`src/rtl/pwm_envelope_gen.sv`:
```
// pwm_envelope_gen: PWM generator whose duty follows a slow envelope index (square/saw/triangle/hold)
// Ports:
//   sysclk      rising-edge clock
//   rst         asynchronous active-high reset
//   enable      gates the pulse outputs; counters keep running
//   mode        00 square, 01 saw, 10 triangle, 11 hold; sampled at frame wrap
//   duty_in     hold-mode duty, saturated to 2^PWM_W; sampled at PWM wrap
//   pulse       registered PWM output
//   pulse_n     complementary output with DEAD-clock blanking (only with COMPL_OUT_EN)
//   duty        duty currently in effect
//   frame_strb  one-clock strobe as the envelope index wraps to 0
// Optional feature macro: COMPL_OUT_EN adds pulse_n and the dead-time logic.
module pwm_envelope_gen #(
  parameter int PWM_W = 6,
  parameter int IDX_W = 6,
  parameter int DEAD  = 2
) (
  input  logic             sysclk,
  input  logic             rst,
  input  logic             enable,
  input  logic [1:0]       mode,
  input  logic [PWM_W:0]   duty_in,
  output logic             pulse,
`ifdef COMPL_OUT_EN
  output logic             pulse_n,
`endif
  output logic [PWM_W:0]   duty,
  output logic             frame_strb
);
  localparam logic [PWM_W:0]   FULL = {1'b1, {PWM_W{1'b0}}};
  localparam logic [IDX_W-1:0] Q    = {2'b01, {(IDX_W-2){1'b0}}};
  localparam logic [IDX_W-1:0] Q3   = {2'b11, {(IDX_W-2){1'b0}}};
  logic [PWM_W-1:0] cnt_q;
  logic [IDX_W-1:0] idx_q, idx_d;
  logic [1:0]       mode_q, mode_d;
  logic [PWM_W:0]   duty_q, duty_d, sq, saw, tri_v, hold;
  logic [IDX_W-2:0] t;
  logic [IDX_W-1:0] tw;
  logic             pulse_q, pulse_d, strb_q, wrap, fwrap, raw;
  assign wrap  = &cnt_q;
  assign fwrap = wrap & (&idx_q);
  assign idx_d = idx_q + IDX_W'(1);
  // the mode that governs the frame starting at this wrap also picks its first duty
  assign mode_d = fwrap ? mode : mode_q;
  always_comb begin
    t      = idx_d[IDX_W-1] ? ~idx_d[IDX_W-2:0] : idx_d[IDX_W-2:0];
    tw     = {t, 1'b0};
    sq     = (idx_d >= Q && idx_d < Q3) ? FULL : '0;
    saw    = {1'b0, idx_d[IDX_W-1 -: PWM_W]};
    tri_v  = {1'b0, tw[IDX_W-1 -: PWM_W]};
    hold   = (duty_in > FULL) ? FULL : duty_in;
    duty_d = !wrap ? duty_q :
             mode_d == 2'b00 ? sq :
             mode_d == 2'b01 ? saw :
             mode_d == 2'b10 ? tri_v : hold;
  end
  assign raw = enable & ({1'b0, cnt_q} < duty_q);
`ifdef COMPL_OUT_EN
  logic             raw_q, pn_q, pn_d;
  logic [PWM_W-1:0] dead_q, dead_d;
  // any edge of the raw pulse blanks both outputs until the dead counter drains
  always_comb begin
    dead_d  = (raw != raw_q) ? PWM_W'(DEAD) : (dead_q == '0) ? '0 : dead_q - PWM_W'(1);
    pulse_d = raw & (dead_d == '0);
    pn_d    = enable & ~raw & (dead_d == '0);
  end
  always_ff @(posedge sysclk or posedge rst) begin
    if (rst) begin
      raw_q  <= 1'b0;
      dead_q <= '0;
      pn_q   <= 1'b0;
    end else begin
      raw_q  <= raw;
      dead_q <= dead_d;
      pn_q   <= pn_d;
    end
  end
  assign pulse_n = pn_q;
`else
  assign pulse_d = raw;
`endif
  always_ff @(posedge sysclk or posedge rst) begin
    if (rst) begin
      cnt_q   <= '0;
      idx_q   <= '0;
      mode_q  <= 2'b00;
      duty_q  <= '0;
      pulse_q <= 1'b0;
      strb_q  <= 1'b0;
    end else begin
      cnt_q   <= cnt_q + PWM_W'(1);
      idx_q   <= wrap ? idx_d : idx_q;
      mode_q  <= mode_d;
      duty_q  <= duty_d;
      pulse_q <= pulse_d;
      strb_q  <= fwrap;
    end
  end
  assign pulse      = pulse_q;
  assign duty       = duty_q;
  assign frame_strb = strb_q;
endmodule

```
`config.mk`:
```
export PLATFORM = asap7
export DESIGN_NAME = pwm_envelope_gen
export DESIGN_NICKNAME = d
export VERILOG_FILES = /design/src/rtl/pwm_envelope_gen.sv
export SDC_FILE = /design/constraint.sdc
export NUM_CORES = 1
export LEC_CHECK = 0
export BUFFER_PORTS_ARGS = -buffer_cell BUFx2_ASAP7_75t_R
export CAP_MARGIN = 30
export CORE_ASPECT_RATIO = 0.75
export CORE_UTILIZATION = 45
export CORNER = BC
export DETAILED_ROUTE_END_ITERATION = 8
export PLACE_DENSITY = 0.77
export REMOVE_ABC_BUFFERS = 1
export SETUP_SLACK_MARGIN = 20.0
export SLEW_MARGIN = 20
export SYNTH_ARGS = -nofsm -noshare
export SYNTH_HDL_FRONTEND = slang
export SYNTH_SLANG_ARGS = --single-unit
export TNS_END_PERCENT = 100
```
`constraint.sdc`:
```
# times in ps, capacitances in fF
create_clock -name sysclk -period 533 [get_ports sysclk]
set_input_delay 79.95 -clock sysclk [delete_from_list [all_inputs] [get_ports sysclk]]
set_output_delay 79.95 -clock sysclk [all_outputs]
set_load 10 [all_outputs]
```
==> results of run 1 <==
[worst max-delay path, stage by stage (launching register included)]
cell and delay (ps):
DFFASRHQNx1 60, OR5x1 54, NOR2x1 44, AND3x1 33, NOR2x2 18, INVx6 10
AND5x1 30, OR4x2 13
[sequential cells by signal, indices dropped and copies added, names as in the netlist]
signal and cells:
duty 7, cnt_q 6, idx_q 6, mode_q 2, frame_strb 1, pulse 1
[routing by layer]
metal  wire length (um)  GRT usage  share of wire  vias up
M5                   13    0.01378          0.034        0
M7                    0          0              0        -
M3                  184     0.1274           0.49       79
M6                    0          0              0        0
M4                   34    0.02068          0.090       13
M1                    -          -              -      536
M2                  146     0.1400           0.39      784
[placed cells by master, fill, tap and decap left out, types with 3 or more instances in the layout]
cell type	synthesis	layout
BUFx2	4	23
DFFASRHQNx1	23	23
TIEHIx1	1	23
INVx1	16	16
XNOR2x2	9	9
AND2x2	9	9
OAI21x1	6	6
NOR2x1	5	5
AND3x1	5	5
OR3x1	5	5
AO21x1	5	5
XOR2x2	5	5
AOI21x1	4	4
OA21x2	4	4
AND4x1	3	3
OR4x1	3	3
NAND2x1	3	3
AOI22x1	3	3
[area by class of cell]
class / instances / area (um2) / share of cell area
repair buffers: 20 / 1.458 / 0.05992
tie cells: 23 / 1.006 / 0.04134
clock buffers: 4 / 0.4520 / 0.01857
multi-input cells: 91 / 10.56 / 0.4338
well taps: 42 / 1.225 / 0.05033
inverters: 18 / 0.9185 / 0.03775
flip-flops and latches: 23 / 8.719 / 0.3583
[worst max path at each step]
| stage | from | endpoint | slack, ps |
|---|---|---|---|
| 4_1_cts | cnt_q[1] | duty[4] | 257 |
| 6_report | cnt_q[1] | duty[4] | 254 |
| 3_3_place_gp | cnt_q[0] | duty[4] | 266 |
| 5_1_grt | cnt_q[1] | duty[4] | 250 |
| 2_1_floorplan | cnt_q[1] | duty[4] | 278 |
| 3_5_place_dp | cnt_q[1] | duty[4] | 263 |
[cell families (layout without fill, tap and decap cells)]
group,Yosys count,in the layout,share of synthesized area
xor gates and xnor gates,14,14,0.1066
other,1,23,0.002078
AOI/OAI and AO/OA,32,32,0.1828
DFF,23,23,0.4141
and+or+nand+nor,45,45,0.2119
buffers and inverters,26,42,0.08241
[where the power goes]
part	internal, mW	total [mW]	switching [mW]
clock network	0.0204	0.0408	0.0203
registers	0.0422	0.0422	0
logic	0.00181	0.00600	0.00418
==> out/results.ini, run 1 <==
[worst_setup_path]
r2r_end = duty[4]
cp.arrival_ps = 304
cp_data_required_time_ps = 558
r2r_setup_slack_ps = 254
crit_type = register to register
crit_path_end_kind = register
rr_startpoint = cnt_q[1]
reg2reg_depth = 7
timing.critical_path.from_type = register
cp_max_fo = 14

[sta]
setup_tns_ps = 0
rsz0062_at_grt = no
final.period_utilization = 0.5232
slew_violations = 0
worst_slew_pin_slew_ps = 143.1
finalCriticalPeriod_ps = 278.9
fmax_mhz = 3586
setup_viol = 0
hold_slack_ps = 39.11
relSlewSlack = 0.5529
worst_slack_ps = 254.1
skew_ps = 3.267
finalHoldViolations = 0

[finish]
nets = 192
fin_util = 0.5481
final_cells = 221
n_fill_cell = 241
design_area_um2 = 24.33
area_growth_pct = 15.58
drive_gt1_frac = 0.3631
antennaDiodeCount = 0

[drt]
vias = 1412
ant_nets = 0
drc = 0
drt-total-wl_um = 378
post_drt_wl_per_cell_um = 1.710
viasPerCell = 6.389
detail_route.iter0.violations = 16
first_pass_iters = 3

[global_route]
grt_use_total = 0.06204
grt_max_degree = 24
grt_first_pass_wirelength_um = 624
grt_overflow = 0
grt_pass1_vias = 1380

[logic_synthesis]
yosysMostFrequentCell = DFFASRHQNx1
ys.warnings.count = 1
netlist.area_leader.share = 0.4141
synthArstFlopShare = 1.000
netlist_area_um2 = 21.05
syn_avg_cell_area_um2 = 0.1493
syn_inst = 141
yosys.area.top_type = DFFASRHQNx1
synthTopCellsByCount = DFFASRHQNx1, INVx1, AND2x2, XNOR2x2, OAI21x1
synth_area_leaders = DFFASRHQNx1, XNOR2x2, XOR2x2
synth-main-ff-cell = DFFASRHQNx1
ys_seq_area_frac = 0.4141
synth.distinct_cells = 36
synth_seq_cells = 23

[cts]
clk_pin_slew_ps = 30
max-clock-path-buffers = 2
root_buffer = BUFx2
clock_sinks = 23
cts_buffers = 3
cts_tree = built
cts_resized = 0
clkLatencyLatePin_ps = 37
ctsHoldBuffers = 0
htree_levels = 1
cts_setup_buffers = 0

[worst_hold_path]
hold_end = duty[5]
worst_hold_path.num_cells = 1
hold_class = register to register
hp-start = duty[5]

[floorplan]
die_h_um = 7.924
ios = 21
initial_core_util = 0.4742
die_area_um2 = 78.43
num_rows = 21
core_area_um2 = 44.40
die_w_um = 9.898

[place]
dpl.hpwl_um = 291.7
pre_cts_slack_ps = 262.6
port_buffers = 20
place_area_um2 = 23.88
gp_congestion = 0.5562
dpl.cell_count = 217

[job]
maxCapViolCount = 0

[power_and_ir_drop]
ir_drop_v = 0.001092
power_uw = 88.95
p_leak_nw = 13.70
p_per_area_nw_per_um2 = 3655

[status]
run_status = completed

(Power assumes the default switching activity.)
==> run 2, diff against run 1 <==
- PLACE_DENSITY: 0.77 -> 0.8
- clock period: 533 -> 230 ps (I/O delays scaled with it)
==> out/results.ini, run 2 (synthesis results as in run 1) <==
[status]
run_status = completed

[global_route]
grt_max_degree = 24  ; unchanged
grt_use_total = 0.07441  ; +0.01237
grt_pass1_vias = 1495  ; +8.3%
grt_first_pass_wirelength_um = 722  ; +16%
grt_overflow = 0  ; unchanged

[place]
pre_cts_slack_ps = 1.914  ; -260.7 ps
gp_congestion = 0.5420  ; -2.6%
port_buffers = 20  ; unchanged
dpl.hpwl_um = 332.4  ; +14%

[finish]
largest_register_ffs = 7  ; unchanged
antennaDiodeCount = 0  ; unchanged
multi_input_area_um2 = 11.18  ; +5.9%
n_fill_cell = 218  ; -9.5%
final_cell_mix = BUFx3, BUFx2, DFFASRHQNx1, TIEHIx1, INVx1
fin_util = 0.6177  ; +0.06962
final_common_cell = BUFx3
register_area_um2 = 8.719  ; unchanged
area_growth_pct = 30.26
nets = 220  ; +15%
drive_gt1_frac = 0.4831  ; +0.1200

[drt]
viasPerCell = 6.554  ; +2.6%
detail_route.iter0.violations = 22  ; +6
first_pass_iters = 4  ; +1
post_drt_wl_per_cell_um = 1.839  ; +7.5%
drt-total-wl_um = 458  ; +21%
vias = 1632  ; +16%
drc = 0  ; unchanged
ant_nets = 0  ; unchanged

[floorplan]
die_h_um = 7.924  ; unchanged
die_area_um2 = 78.43  ; unchanged
core_area_um2 = 44.40  ; unchanged
initial_core_util = 0.4742  ; unchanged
ios = 21  ; unchanged
die_w_um = 9.898  ; unchanged
num_rows = 21  ; unchanged

[worst_setup_path]
cp.arrival_ps = 249  ; -55 ps
crit_slowest_cell = DFFASRHQNx1
cp_slowest_stage_delay_ps = 46  ; -14 ps
path_common_cell = NOR2x2
cp_data_required_time_ps = 254  ; -304 ps
r2r_setup_slack_ps = 5  ; -249 ps
path_cells = OR5x1, BUFx6f, NOR2x2, AND3x2, NOR2x2, INVx6, AND5x2, OR4x2
crit_type = register to register
r2r_end = duty[4]
reg2reg_depth = 8  ; +1
cp_max_fo = 6  ; -8
crit_path_end_kind = register
rr_startpoint = idx_q[3]
timing.critical_path.from_type = register

[power_and_ir_drop]
swShare = 0.3057  ; +0.03042
combinationalPowerShare = 0.080  ; +0.013
ir_drop_v = 0.002300  ; +110%
p_clk_frac = 0.379  ; -0.079
p_int_uw = 125.3  ; +94%
switchingPower_uw = 55.20  ; +130%
seqPwrFrac = 0.542  ; +0.068
p_per_area_nw_per_um2 = 6584  ; +80%
p_leak_nw = 18.03  ; +32%

[sta]
fmax_mhz = 4439  ; +24%
relSlewSlack = 0.5493  ; -0.003606
finalCriticalPeriod_ps = 225.3  ; -53.63 ps
worst_slew_pin_slew_ps = 144.2  ; +1.154 ps
slew_violations = 0  ; unchanged
worst_slack_ps = 4.748  ; -249.4 ps
skew_ps = 3.264  ; -0.002750 ps
final.period_utilization = 0.9794  ; +0.4561
rsz0062_at_grt = yes
setup_tns_ps = 0  ; unchanged
setup_viol = 0  ; unchanged
finalHoldViolations = 0  ; unchanged

[cts]
cts_tree = built
htree_levels = 1  ; unchanged
root_buffer = BUFx2
ctsHoldBuffers = 0  ; unchanged
cts_buffers = 3  ; unchanged
clk_pin_slew_ps = 29  ; about the same
clkLatencyLatePin_ps = 36  ; about the same
max-clock-path-buffers = 2  ; unchanged
clock_sinks = 23  ; unchanged

[worst_hold_path]
hold_class = input port to register
worst_hold_path.num_cells = 2  ; +1
hp-start = enable
hold_end = pulse

[job]
maxCapViolCount = 0  ; unchanged

run 2: repair_timing:
action,in CTS,in global routing
setup buffers,8,2
endpoints found under the setup margin,7,7
gates resized for setup,5,2
pin swaps,17,8
run 2: worst max path at each step:
stage | from | depth (start not counted) | slack [ps] | end
after floorplan | cnt_q[1] | 7 | -25 | duty[4]
after global placement | cnt_q[4] | 7 | 5 | duty[4]
after detailed placement | cnt_q[4] | 7 | 2 | duty[4]
after CTS | idx_q[0] | 7 | 8 | duty[4]
after global routing | idx_q[3] | 8 | 2 | duty[4]
final | idx_q[3] | 8 | 5 | duty[4]
run 2: power by group through the flow:
stage	sequential (mW)	combinational (mW)	clock (mW)
after global routing	0.0978	0.0152	0.0732
after CTS	0.0978	0.0141	0.0688
after global placement	0.101	0.0138	0
final	0.0978	0.0144	0.0684
after floorplan	0.101	0.00806	0
after detailed placement	0.101	0.0139	0
run 2: final cells by class:
class                           instances  area share
Timing Repair Buffer                   48      0.1489
Inverter                               18     0.03349
Tie cell                               23     0.03668
Tap cell                               42     0.04466
Sequential cell                        23      0.3179
Multi-Input combinational cell         91      0.4078
Clock buffer                            4     0.01063
run 2: metal layers:
layer	global-route usage	routed length, um	part of all wire	up-vias
M3	0.1542	220	0.48	110
M6	0	0	0	0
M7	0	0	0	-
M5	0.01837	12	0.026	0
M2	0.1682	172	0.38	916
M1	-	-	-	591
M4	0.02120	53	0.12	15
run 2: through the flow:
step / instance area (um2) / power, mW / std cells / hold WS [ps]
final: 27.43 / 0.1806 / 249 / 5.092
after global placement: 25.57 / 0.1148 / 235 / 38.78
after detailed placement: 25.57 / 0.1150 / 235 / 39.01
after CTS: 27.06 / 0.1807 / 247 / 5.318
after floorplan: 21.20 / 0.1091 / 155 / 34.04
after global routing: 27.43 / 0.1862 / 249 / 3.640
run 2: worst max-delay path: cells and delay by family, from the launching register on:
family        cells  cell delay, ps
buf+inv           2              28
simple gates      6             138
flops             1              46
